$ cat src/rtl/fetch_unit.sv
// -----------------------------------------------------------------------------
// fetch_unit
//   Instruction fetch stage. Owns the program counter and the link register
//   (or a small return-address stack), drives a synchronous instruction ROM
//   and presents INS / INS_addr / INS_valid to the instruction decoder.
//   A taken jump/call/return costs exactly one bubble; stall freezes the stage.
//
// Optional feature (macro RETURN_STACK_EN):
//   defined   : link becomes a STACK_DEPTH-entry circular LIFO, linkreg shows
//               the top entry, stack_err flags overflow/underflow (sticky).
//   undefined : single link register, stack_err tied low.
//
// Ports
//   clk, rst          clock (rising edge), synchronous active-high reset
//   stall             hold fetch state and outputs
//   load_pc           redirect request from decoder
//   PC_source         0: target = new_pc, 1: target = link (return)
//   new_pc            jump/call target
//   load_linkreg      call: write new_linkreg into link
//   new_linkreg       return address
//   imem_addr         ROM read address (= pc_q)
//   imem_en           ROM read enable (= ~stall), ROM holds output when low
//   imem_data         ROM data, one-cycle latency
//   INS, INS_addr     instruction and its address
//   INS_valid         INS is architecturally live
//   linkreg           current link value (top of stack when enabled)
//   stack_err         sticky over/underflow flag
// -----------------------------------------------------------------------------
`default_nettype none

module fetch_unit #(
  parameter int                  ADDR_W      = 16,
  parameter int                  INS_W       = 21,
  parameter logic [ADDR_W-1:0]   RESET_PC    = 16'h0000,
  parameter logic [INS_W-1:0]    NOP_WORD    = 21'h1F0000,
  parameter int                  STACK_DEPTH = 4
) (
  input  logic              clk,
  input  logic              rst,
  input  logic              stall,
  input  logic              load_pc,
  input  logic              PC_source,
  input  logic [ADDR_W-1:0] new_pc,
  input  logic              load_linkreg,
  input  logic [ADDR_W-1:0] new_linkreg,
  output logic [ADDR_W-1:0] imem_addr,
  output logic              imem_en,
  input  logic [INS_W-1:0]  imem_data,
  output logic [INS_W-1:0]  INS,
  output logic [ADDR_W-1:0] INS_addr,
  output logic              INS_valid,
  output logic [ADDR_W-1:0] linkreg,
  output logic              stack_err
);

  logic [ADDR_W-1:0] pc_q, pc_d;
  logic [ADDR_W-1:0] ins_addr_q, ins_addr_d;
  logic              ins_valid_q, ins_valid_d;
  logic              squash_q, squash_d;

  logic              redirect;
  logic              call;
  logic [ADDR_W-1:0] ret_target;
  logic [ADDR_W-1:0] target;

  // Decoder requests only count against a live instruction; squash_q marks the
  // bubble slot so a request sampled there can never be acted upon.
  assign redirect = load_pc & ins_valid_q & ~squash_q & ~stall;
  assign call     = load_linkreg & ins_valid_q & ~squash_q & ~stall;
  assign target   = PC_source ? ret_target : new_pc;

  assign imem_addr = pc_q;
  assign imem_en   = ~stall;
  assign INS_addr  = ins_addr_q;
  assign INS_valid = ins_valid_q;
  // The ROM output register holds under stall, so INS holds with it.
  assign INS       = ins_valid_q ? imem_data : NOP_WORD;

  // Next-state for PC and the decoder-facing pipeline registers.
  always_comb begin
    pc_d        = pc_q;
    ins_addr_d  = ins_addr_q;
    ins_valid_d = ins_valid_q;
    squash_d    = squash_q;
    if (stall) begin
      pc_d        = pc_q;
      ins_addr_d  = ins_addr_q;
      ins_valid_d = ins_valid_q;
      squash_d    = squash_q;
    end else begin
      // The word being latched by the ROM on a redirect edge is the
      // sequential successor; it is the bubble and must not be live.
      squash_d    = redirect;
      ins_valid_d = ~redirect;
      ins_addr_d  = pc_q;
      if (redirect) begin
        pc_d = target;
      end else begin
        pc_d = pc_q + ADDR_W'(1);
      end
    end
  end

  // PC and pipeline register state.
  always_ff @(posedge clk) begin
    if (rst) begin
      pc_q        <= RESET_PC;
      ins_addr_q  <= RESET_PC;
      ins_valid_q <= 1'b0;
      squash_q    <= 1'b0;
    end else begin
      pc_q        <= pc_d;
      ins_addr_q  <= ins_addr_d;
      ins_valid_q <= ins_valid_d;
      squash_q    <= squash_d;
    end
  end

`ifdef RETURN_STACK_EN
  localparam int PTR_W = (STACK_DEPTH > 1) ? $clog2(STACK_DEPTH) : 1;
  localparam int CNT_W = $clog2(STACK_DEPTH + 1);

  logic [ADDR_W-1:0] stk_q [STACK_DEPTH];
  logic [ADDR_W-1:0] stk_d [STACK_DEPTH];
  logic [PTR_W-1:0]  top_q, top_d;
  logic [CNT_W-1:0]  cnt_q, cnt_d;
  logic              err_q, err_d;
  logic              push, pop, empty, full;
  logic [PTR_W-1:0]  top_inc, top_dec;

  // Push has priority if the decoder ever asserts call and return together.
  assign push    = call;
  assign pop     = redirect & PC_source & ~call;
  assign empty   = (cnt_q == CNT_W'(0));
  assign full    = (cnt_q == CNT_W'(STACK_DEPTH));
  assign top_inc = (top_q == PTR_W'(STACK_DEPTH - 1)) ? PTR_W'(0) : top_q + PTR_W'(1);
  assign top_dec = (top_q == PTR_W'(0)) ? PTR_W'(STACK_DEPTH - 1) : top_q - PTR_W'(1);

  assign linkreg    = empty ? ADDR_W'(0) : stk_q[top_q];
  assign ret_target = empty ? RESET_PC   : stk_q[top_q];
  assign stack_err  = err_q;

  // Return-stack next state: circular push overwrites the oldest entry when full.
  always_comb begin
    stk_d = stk_q;
    top_d = top_q;
    cnt_d = cnt_q;
    err_d = err_q;
    if (push) begin
      stk_d[top_inc] = new_linkreg;
      top_d          = top_inc;
      if (full) begin
        err_d = 1'b1;
      end else begin
        cnt_d = cnt_q + CNT_W'(1);
      end
    end else if (pop) begin
      if (empty) begin
        err_d = 1'b1;
      end else begin
        top_d = top_dec;
        cnt_d = cnt_q - CNT_W'(1);
      end
    end else begin
      err_d = err_q;
    end
  end

  // Return-stack storage, pointer, fill count and sticky error.
  always_ff @(posedge clk) begin
    if (rst) begin
      for (int i = 0; i < STACK_DEPTH; i++) begin
        stk_q[i] <= ADDR_W'(0);
      end
      top_q <= PTR_W'(0);
      cnt_q <= CNT_W'(0);
      err_q <= 1'b0;
    end else begin
      stk_q <= stk_d;
      top_q <= top_d;
      cnt_q <= cnt_d;
      err_q <= err_d;
    end
  end
`else
  logic [ADDR_W-1:0] link_q, link_d;

  assign linkreg    = link_q;
  assign ret_target = link_q;
  assign stack_err  = 1'b0;

  // Single link register: written by a call, left untouched by a return.
  always_comb begin
    link_d = link_q;
    if (call) begin
      link_d = new_linkreg;
    end else begin
      link_d = link_q;
    end
  end

  // Link register state.
  always_ff @(posedge clk) begin
    if (rst) begin
      link_q <= ADDR_W'(0);
    end else begin
      link_q <= link_d;
    end
  end
`endif

endmodule

`default_nettype wire
$ cat config.mk
export PLATFORM = ihp-sg13g2
export DESIGN_NAME = fetch_unit
export DESIGN_NICKNAME = d
export VERILOG_FILES = /design/src/rtl/fetch_unit.sv
export SDC_FILE = /design/constraint.sdc
export NUM_CORES = 1
export LEC_CHECK = 0
export BUFFER_PORTS_ARGS = -buffer_cell sg13g2_buf_1
export CORE_AREA = 24 24 131 134
export CTS_CLUSTER_DIAMETER = 200
export DETAILED_ROUTE_END_ITERATION = 10
export DIE_AREA = 0 0 155 158
export PLACE_DENSITY = 0.74
export SYNTH_ARGS = -nofsm -noshare
export SYNTH_HDL_FRONTEND = slang
export SYNTH_SLANG_ARGS = --single-unit
$ cat constraint.sdc
create_clock -name clk -period 2.36 [get_ports clk]
set_input_delay 0.472 -clock clk [delete_from_list [all_inputs] [get_ports clk]]
set_output_delay 0.472 -clock clk [all_outputs]
set_load 0.02 [all_outputs]
==> metrics, run 1 <==
outcome=finished clean; synthesized area=5020 sq um; area of the core=11300 sq um; slew margin rel.=roughly 87%; Fmax achieved=642 MHz; IO Pins=approximately 130; CTS tree=built; first-pass GRT wire length=19100 um; Worst path slowest cell=nand3b_1; leak pwr=316 nW; Crit Path Max Fanout=8; clock latency on the worst-skew pair=between 0.2 and 0.25 ns; Tightest Pin Transition=~0.33 ns; clock sinks=50; Post-Syn Area per Cell=15.5 sq um; cts hold-fix bufs=0; final setup TNS=0 ns; WP data required=2.45 ns; die height=approximately 160 um; gr usage total=around 7.1%; Site Rows=28; kind of critical path=primary input to flip-flop; routed len/inst=24.6 um; HPWL Detailed=10900 um; ys flop type=dfrbpq_1; pin count of the biggest net entering global routing=9; GRT overflow=0; CP Cell Sequence=buf_1, nand3b_1, nor2_2, buf_1, buf_1, o21ai_1, a221oi_1; input/output buffers=129; distinct cell type count after synthesis=31; Syn-to-layout area delta=28.6%; post-layout min period=roughly 1.6 ns; Max Buffers Root-to-Sink=2; Post-layout nets=576; CP dominant cell by count=buf_1; setup bufs post-CTS=0; Multi-input gate area=approximately 2300 sq um; Placer Congestion=0.594; Clock transition at path regs=about 0.050 ns; CP startpoint kind=primary input; Final Hold Vio Count=0; DRC=0; Die ar.=between 20000 and 25000 sq um; Post-Place Worst Slack=0.580 ns; Seq cells post-synth=50; num tapcells=0; diodes inserted=0; vias=2787; initial antenna violation count=0; post-route ant nets=0; IR drop worst, VDD=5.18 mV; Worst EP arrival=approximately 1.7 ns; H-tree levels=3; initial core utilization=between 40 and 50%; Metal4 WL post-DR=210 um; Final Max Tran Viols=0; final wirelength=12800 um; fin crit share=66.0%; Slowest Stage Delay on Critical Path=around 0.30 ns; clock skew=0.00600 ns; ratio of cells with drive above 1 in the final layout=2.30%; Metal2 wire length=6380 um; post-CTS sizing=0; Root Driver=buf_4; Setup WS post-layout=about 0.80 ns; count of maximum capacitance violations=0; Syn Inst Count=between 300 and 400; Hold Crit Class=flip-flop to flip-flop; register area=around 2400 sq um; DR pass1 iterations=4; routed vias/inst=5.35; Final setup violation count=0; CTS Buf Count=9; sequential area share after synthesis=48.8%; Fillers=679; P per Cell Area=263 nW/um^2; DR iter-0 viols=132; Chip Width=155 um; Detail Route Metal3 WL=between 6000 and 7000 um; RSZ-0062 raised after global routing=false; Synthesis Warnings=1; crit end category=flip-flop; vias in the first global route=2883; Final Util=57.2%; pins over their fanout limit=0
==> Yosys cell counts (4+ instances only) <==
master	count	area share (%)
nand2_1	74	11
dfrbpq_1	50	49
a21oi_1	44	8.0
and2_1	18	3.3
buf_1	16	2.3
mux2_1	16	5.8
nor2_1	16	2.3
o21ai_1	13	2.4
nand2b_1	11	2.0
a221oi_1	7	2.0
nand3_1	7	1.3
nor3_1	7	1.3
buf_2	5	0.90
inv_1	5	0.54
a21o_1	4	1.0
nand4_1	4	0.87
nor4_1	4	0.87
==> metrics by stage <==
| stage | cells | hold slack, ns | instance area, sq um | power (mW) |
|---|---|---|---|---|
| 6_report | 521 | 0.303 | 6450 | 1.70 |
| 4_1_cts | 521 | 0.306 | 6450 | 1.71 |
| 3_5_place_dp | 506 | 0.291 | 6290 | 1.38 |
| 3_3_place_gp | 506 | 0.286 | 6290 | 1.37 |
| 5_1_grt | 521 | 0.315 | 6450 | 1.76 |
| 2_1_floorplan | 373 | 0.289 | 5370 | 1.31 |
==> flip-flops by register name, summed over array words and instances, names as in the netlist <==
name       count
squash_q       1
imem_addr     16
linkreg       16
INS_valid      1
INS_addr      16
==> kinds of logic after synthesis <==
family                    share of synthesized area, %
DFF                                               48.8
muxes                                             5.79
buffers and inverters                             5.10
AOI/OAI and AO/OA                                 14.3
other                                            0.289
and+or+nand+nor                                   25.4
xor gates and xnor gates                         0.289
==> cell usage in the layout, fill, tap and decap left out, drive strengths merged, types with 7 or more instances in the layout <==
| cell | instances |
|---|---|
| nand3 | 7 |
| a221oi | 7 |
| a21oi | 45 |
| nor3 | 7 |
| and2 | 18 |
| dfrbpq | 50 |
| inv | 11 |
| tiehi | 50 |
| o21ai | 13 |
| nand2b | 11 |
| nor2 | 17 |
| mux2 | 16 |
| buf | 167 |
| nand2 | 74 |
==> critical path: cells and delay by family <==
family          cells  cell delay, ns
compound gates      2            0.24
buf+inv             3            0.42
simple gates        2            0.52
==> worst paths after layout <==
| kind | start | endpoint | slack, ns | cells after the start |
|---|---|---|---|---|
| max | load_pc | imem_addr[3]$_SDFFE_PP0N_ | 0.80 | 7 |
| min | INS_addr[7]$_SDFFE_PP0N_ | INS_addr[7]$_SDFFE_PP0N_ | 0.30 | 2 |
| max reg2reg | INS_valid$_SDFFE_PP0N_ | imem_addr[3]$_SDFFE_PP0N_ | 0.86 | 6 |
| min reg2reg | INS_addr[7]$_SDFFE_PP0N_ | INS_addr[7]$_SDFFE_PP0N_ | 0.30 | 2 |
==> area by class of cell <==
class                   count  share of cell area [%]
clock inverters             6                   0.506
tie cells                  51                    5.74
repair buffers            158                    17.8
multi-input cells         242                    35.6
clock buffers               9                    2.02
inverters                   5                   0.422
flip-flops and latches     50                    38.0
==> power breakdown <==
part           internal, mW  switching (mW)
clock network         0.148           0.187
logic                0.0660           0.109
registers              1.17          0.0150
total                  1.39           0.310
==> per-layer routing <==
| layer | share of wire, % | vias up | GRT usage (%) |
|---|---|---|---|
| Metal1 | - | 1485 | - |
| Metal2 | 50 | 1242 | 16.9 |
| Metal3 | 48 | 60 | 12.0 |
| Metal4 | 1.6 | 0 | 0.0191 |
| Metal5 | 0 | - | 0 |
Note: power is estimated with default switching activity, not from simulation.
==> inputs of run 2 (changes only) <==
ABC_AREA = 1   (was not set)
CORE_AREA = 24 24 130 133   (was 24 24 131 134)
DIE_AREA = 0 0 154 157   (was 0 0 155 158)
PLACE_DENSITY = 0.77   (was 0.74)
clock period = 1.4 ns   (was 2.36 ns; I/O delays follow)
==> metrics, run 2 <==
most frequent cells in the layout=buf_1, a21oi_1, inv_1; final setup TNS=-0.153 ns; H-tree levels=3; Post-Place Cells=between 500 and 600; Metal4 WL post-DR=approximately 340 um; Root Driver=buf_4; diodes inserted=0; DR pass1 iterations=4; Detail Route Metal3 WL=around 6600 um; Worst path slowest cell=dfrbpq_2; area of placed instances=6210 sq um; Fmax achieved=692 MHz; switching pwr=just over 0.6 mW; initial core utilization=a little over two fifths; WP data required=approximately 1.5 ns; Post-layout nets=612; Setup WS post-layout=-0.0455 ns; DRC=0; gr usage total=a little over 7%; CP dominant cell by count=nor3_2; sequential share of power=67.9%; top post-synthesis cells by area=dfrbpq_1, a21oi_1, o21ai_1; IO Pins=131; clock sinks=50; Hold Crit Class=primary input to flip-flop; CTS tree=built; ys flop type=dfrbpq_1; synthesized area=4820 sq um; Site Rows=28; HPWL Detailed=10800 um; pins over their fanout limit=0; vias in the first global route=~2900; Placer Congestion=0.644; Final Hold Vio Count=0; Int Power=roughly 2.4 mW; final instance area=6500 sq um; Net Sw Frac=20.3%; Crit Path Max Fanout=4; Synth top cells by count=a21oi_1, inv_1, dfrbpq_1, o21ai_1, nand2_1; post-route ant nets=0; vias=between 2000 and 3000; pin count of the biggest net entering global routing=9; first-pass GRT wire length=18800 um; CP Cell Sequence=inv_2, nor3_2, nand4_1, nor3_2, nand4_1, nor3_2, nand2_2, buf_1, nand3_1, a21oi_1; most common cell in the netlist=a21oi_1; combinational share of power=12.8%; ratio of cells with drive above 1 in the final layout=6.27%; initial antenna violation count=0; routed len/inst=23.3 um; CP endpoint=imem_addr[14]$_SDFFE_PP0N_; crit end category=flip-flop; Critical R2R Launch=imem_addr[2]$_SDFFE_PP0N_; Final Util=58.1%; Seq cells post-synth=50; area of the core=11200 sq um; Die ar.=24200 sq um; Final setup violation count=6; outcome=finished, violations left; Max Buffers Root-to-Sink=2; worst hold path depth=3; Final Max Tran Viols=0; share of Yosys cell area claimed by the top area cell type=50.9%; R2R setup slack=-0.05 ns; Tightest Pin Transition=0.183 ns; FF-to-FF path depth=10; non-filler cells in the finished layout=between 500 and 600; input/output buffers=129; worst reg2reg path endpoint=imem_addr[14]$_SDFFE_PP0N_; clock latency on the worst-skew pair=0.24 ns; worst hold slack=around 0.24 ns; final wirelength=13000 um; Post-Syn Area per Cell=14.2 sq um; kind of critical path=flip-flop to flip-flop; Metal2 wire length=6020 um; Slowest Stage Delay on Critical Path=0.20 ns; Clock Power Share=19.3%; Worst EP arrival=1.56 ns; Setup crit start=imem_addr[2]$_SDFFE_PP0N_; Clock transition at path regs=0.05 ns; GRT overflow=0; num tapcells=0; Chip Width=about 150 um; DR iter-0 viols=130; Synthesis Warnings=1; Syn Inst Count=339; distinct cell type count after synthesis=20; clock skew=between 0.007 and 0.008 ns; sequential area share after synthesis=between 50% and 60%; Syn-to-layout area delta=34.9%; post-layout min period=1.45 ns; die height=157 um; fin crit share=103%; RSZ-0062 raised after global routing=true; Synth area leader=dfrbpq_1; slew margin rel.=92.7%; most common cell after layout, fill and taps aside=buf_1; CP startpoint kind=flip-flop; P per Cell Area=between 400 and 500 nW/um^2; count of maximum capacitance violations=0; routed vias/inst=5.13; IR drop worst, VDD=5.51 mV; leak pwr=316 nW; CTS Buf Count=9; failing checks=setup timing
-- run 2: layout make-up --
cell class / count / area [sq um]
fillers: 637 / 4680
flip-flops and latches: 50 / 2460
multi-input cells: 206 / 1870
repair buffers: 179 / 1320
tie cells: 51 / 370
inverters: 56 / 308
clock buffers: 10 / 138
clock inverters: 6 / 32.7
-- run 2: repair_timing --
item | 4_1_cts | 5_1_grt
cloned | 0 | 0
pin swaps | 6 | 13
resized for setup | 1 | 8
setup buffers | 8 | 7
setup endpoints to repair | 4 | 22
hold buffers | 0 | 0
-- run 2: worst max-delay path, delay by kind of cell, from the launching register on --
| family | cells | cell delay [ns] |
|---|---|---|
| buf+inv | 2 | 0.13 |
| simple gates | 7 | 0.94 |
| flops | 1 | 0.20 |
| compound gates | 1 | 0.06 |
-- run 2: stage by stage --
| step | worst slack, ns | power [mW] |
|---|---|---|
| finish | -0.0455 | 3.01 |
| floorplan | -0.0893 | 2.29 |
| detailed placement | -0.0529 | 2.45 |
| global route | -0.180 | 3.13 |
| CTS | -0.0293 | 3.03 |
| global placement | 0.0430 | 2.44 |
-- run 2: worst min path at each step --
| stage | from | end | slack, ns |
|---|---|---|---|
| floorplan | squash_q$_SDFFE_PP0N_ | squash_q$_SDFFE_PP0N_ | 0.28 |
| global placement | INS_addr[1]$_SDFFE_PP0N_ | INS_addr[1]$_SDFFE_PP0N_ | 0.28 |
| detailed placement | INS_addr[1]$_SDFFE_PP0N_ | INS_addr[1]$_SDFFE_PP0N_ | 0.29 |
| CTS | new_linkreg[10] | linkreg[10]$_SDFFE_PP0P_ | 0.23 |
| global route | new_linkreg[13] | linkreg[13]$_SDFFE_PP0P_ | 0.22 |
| finish | new_linkreg[10] | linkreg[10]$_SDFFE_PP0P_ | 0.24 |
-- run 2: kinds of logic (layout without fill, tap and decap cells) --
logic type	Yosys count	in the layout	share of synthesized area, %
XOR/XNOR	1	1	0.301
AND/OR/NAND/NOR	78	78	13.2
flip-flops	50	50	50.9
other	2	51	0.301
AO/OA/AOI/OAI	127	127	25.0
buffers and inverters	81	251	10.3
-- run 2: power groups by stage --
stage | Sequential, mW | Clock (mW) | Combinational [mW]
after floorplan | 2.11 | 0 | 0.181
after global placement | 2.07 | 0 | 0.370
after detailed placement | 2.07 | 0 | 0.377
after CTS | 2.05 | 0.597 | 0.382
after global routing | 2.05 | 0.649 | 0.429
final | 2.05 | 0.582 | 0.384
-- run 2: per-layer routing --
metal | share of wire (%) | GRT usage, % | vias up
Metal1 | - | - | 1541
Metal2 | 46 | 16.5 | 1257
Metal3 | 51 | 12.4 | 62
Metal4 | 2.6 | 0.0578 | 0
Metal5 | 0 | 0 | -
==> inputs of run 3 (changes only) <==
ABC_AREA = not set   (was 1)
CORE_AREA = 24 24 131 134   (was 24 24 130 133)
DIE_AREA = 0 0 155 158   (was 0 0 154 157)
SLEW_MARGIN = 20   (was not set)
==> metrics, run 3 (synthesized netlist as in run 1, its figures left out) <==
Hold Crit Class=primary input to flip-flop; CTS tree=built; R2R setup slack=0.13 ns; pins over their fanout limit=0; Chip Width=155 um; final wirelength=between 10000 and 15000 um; RSZ-0062 raised after global routing=false; Post-layout nets=between 500 and 600; Critical R2R Launch=imem_addr[0]$_SDFFE_PP0N_; most frequent cells in the layout=buf_1, nand2_1, tiehi; H-tree levels=3; Site Rows=28; total power=2.88 mW; gr usage total=7.44%; clock latency on the worst-skew pair=0.24 ns; Final Max Tran Viols=0; crit end category=output port; IR drop worst, VDD=6.14 mV; most common cell after layout, fill and taps aside=buf_1; Setup WS post-layout=0.110 ns; count of maximum capacitance violations=0; WP data required=1.12 ns; Syn-to-layout area delta=31.5%; vias=about 2800; initial core utilization=44.5%; HPWL Detailed=11400 um; post-route ant nets=0; clock sinks=50; DR iter-0 viols=135; P per Cell Area=436 nW/um^2; routed len/inst=approximately 25 um; Max Buffers Root-to-Sink=2; Die ar.=~24000 sq um; Fmax achieved=775 MHz; CP Buf/Inv Count=3; CP startpoint kind=flip-flop; Tightest Pin Transition=0.196 ns; clock skew=0.00512 ns; Post-Place Worst Slack=0.132 ns; slew margin rel.=92.2%; Crit Path Max Fanout=8; hold path startpoint=new_linkreg[5]; CP dominant cell by count=buf_1; fin crit share=between 90 and 100%; ratio of cells with drive above 1 in the final layout=under 10%; critical path's top delay family=buffers and inverters; initial antenna violation count=0; CTS Buf Count=9; input/output buffers=between 100 and 150; Worst EP arrival=between 1 and 1.5 ns; Slowest Stage Delay on Critical Path=0.24 ns; final setup TNS=0 ns; num tapcells=0; area of the core=11300 sq um; Root Driver=buf_4; Clock transition at path regs=around 0.050 ns; Final setup violation count=0; Worst path slowest cell=dfrbpq_2; DR pass1 iterations=4; CP Cell Sequence=buf_1, buf_1, and2_1, buf_1; GRT overflow=0; outcome=finished clean; kind of critical path=flip-flop to output port; leak pwr=312 nW; post-layout min period=between 1 and 1.5 ns; Setup crit start=INS_valid$_SDFFE_PP0N_; Final Hold Vio Count=0; diodes inserted=0; first-pass GRT wire length=19900 um; IO Pins=around 130; die height=between 150 and 200 um; DRC=0; pin count of the biggest net entering global routing=9; Placer Congestion=approximately 0.61; vias in the first global route=2835; routed vias/inst=5.25
==> run 3: cell types whose count changed in the layout (fill, tap and decap cells not counted), moves of 5 or more <==
cell and change:
o21ai_1 -37, inv_1 -49, nor3_1 +7, nand2_1 +43, buf_2 -5, a21oi_1 -22, mux2_1 +16, and2_1 +18
==> run 3: final cells by class <==
cell class                 count  area [sq um]
inverter                       5          27.2
fill                         654          4680
sequential                    50          2450
multi-input combinational    242          2300
clock buffer                   9           131
clock inverter                 6          32.7
timing repair buffer         174          1290
tie                           51           370
==> run 3: per-stage QoR <==
stage	utilization, %	hold WS [ns]	instances	area, sq um
6_report	58.5	0.203	537	6600
5_1_grt	58.5	0.183	537	6600
4_1_cts	58.5	0.188	537	6600
3_5_place_dp	57.0	0.291	522	6430
3_3_place_gp	57.0	0.288	522	6430
2_1_floorplan	-	0.289	373	5370
==> run 3: final timing paths <==
| path | end | depth (start not counted) |
|---|---|---|
| worst min-delay path | linkreg[5]$_SDFFE_PP0P_ | 3 |
| worst max register to register | imem_addr[10]$_SDFFE_PP0N_ | 5 |
| worst max-delay path | INS[2] | 4 |
| worst min register to register | INS_addr[5]$_SDFFE_PP0N_ | 2 |
==> run 3: worst reg2reg max path, stage delays in order, from the launching register on <==
cell	delay (ns)
dfrbpq_1	0.24
and4_2	0.23
and4_1	0.25
and4_1	0.19
mux2_1	0.16
a21oi_1	0.07
==> run 3: where the power goes <==
| part | switching [mW] | total (mW) | internal, mW |
|---|---|---|---|
| sequential | 0.0254 | 2.00 | 1.98 |
| combinational | 0.189 | 0.310 | 0.121 |
| clock | 0.318 | 0.568 | 0.250 |
==> run 3: metal layers <==
layer | vias to the layer above | GRT usage, % | wire, um
Metal1 | 1515 | - | -
Metal2 | 1217 | 18.3 | 6510
Metal3 | 86 | 12.0 | 6310
Metal4 | 0 | 0.249 | 534
Metal5 | - | 0 | 0
==> run 3: what timing repair did <==
action | CTS | global route
hold buffers | 0 | 0
setup endpoints to repair | 0 | 8
setup buffers | 0 | 0
resized for setup | 0 | 1
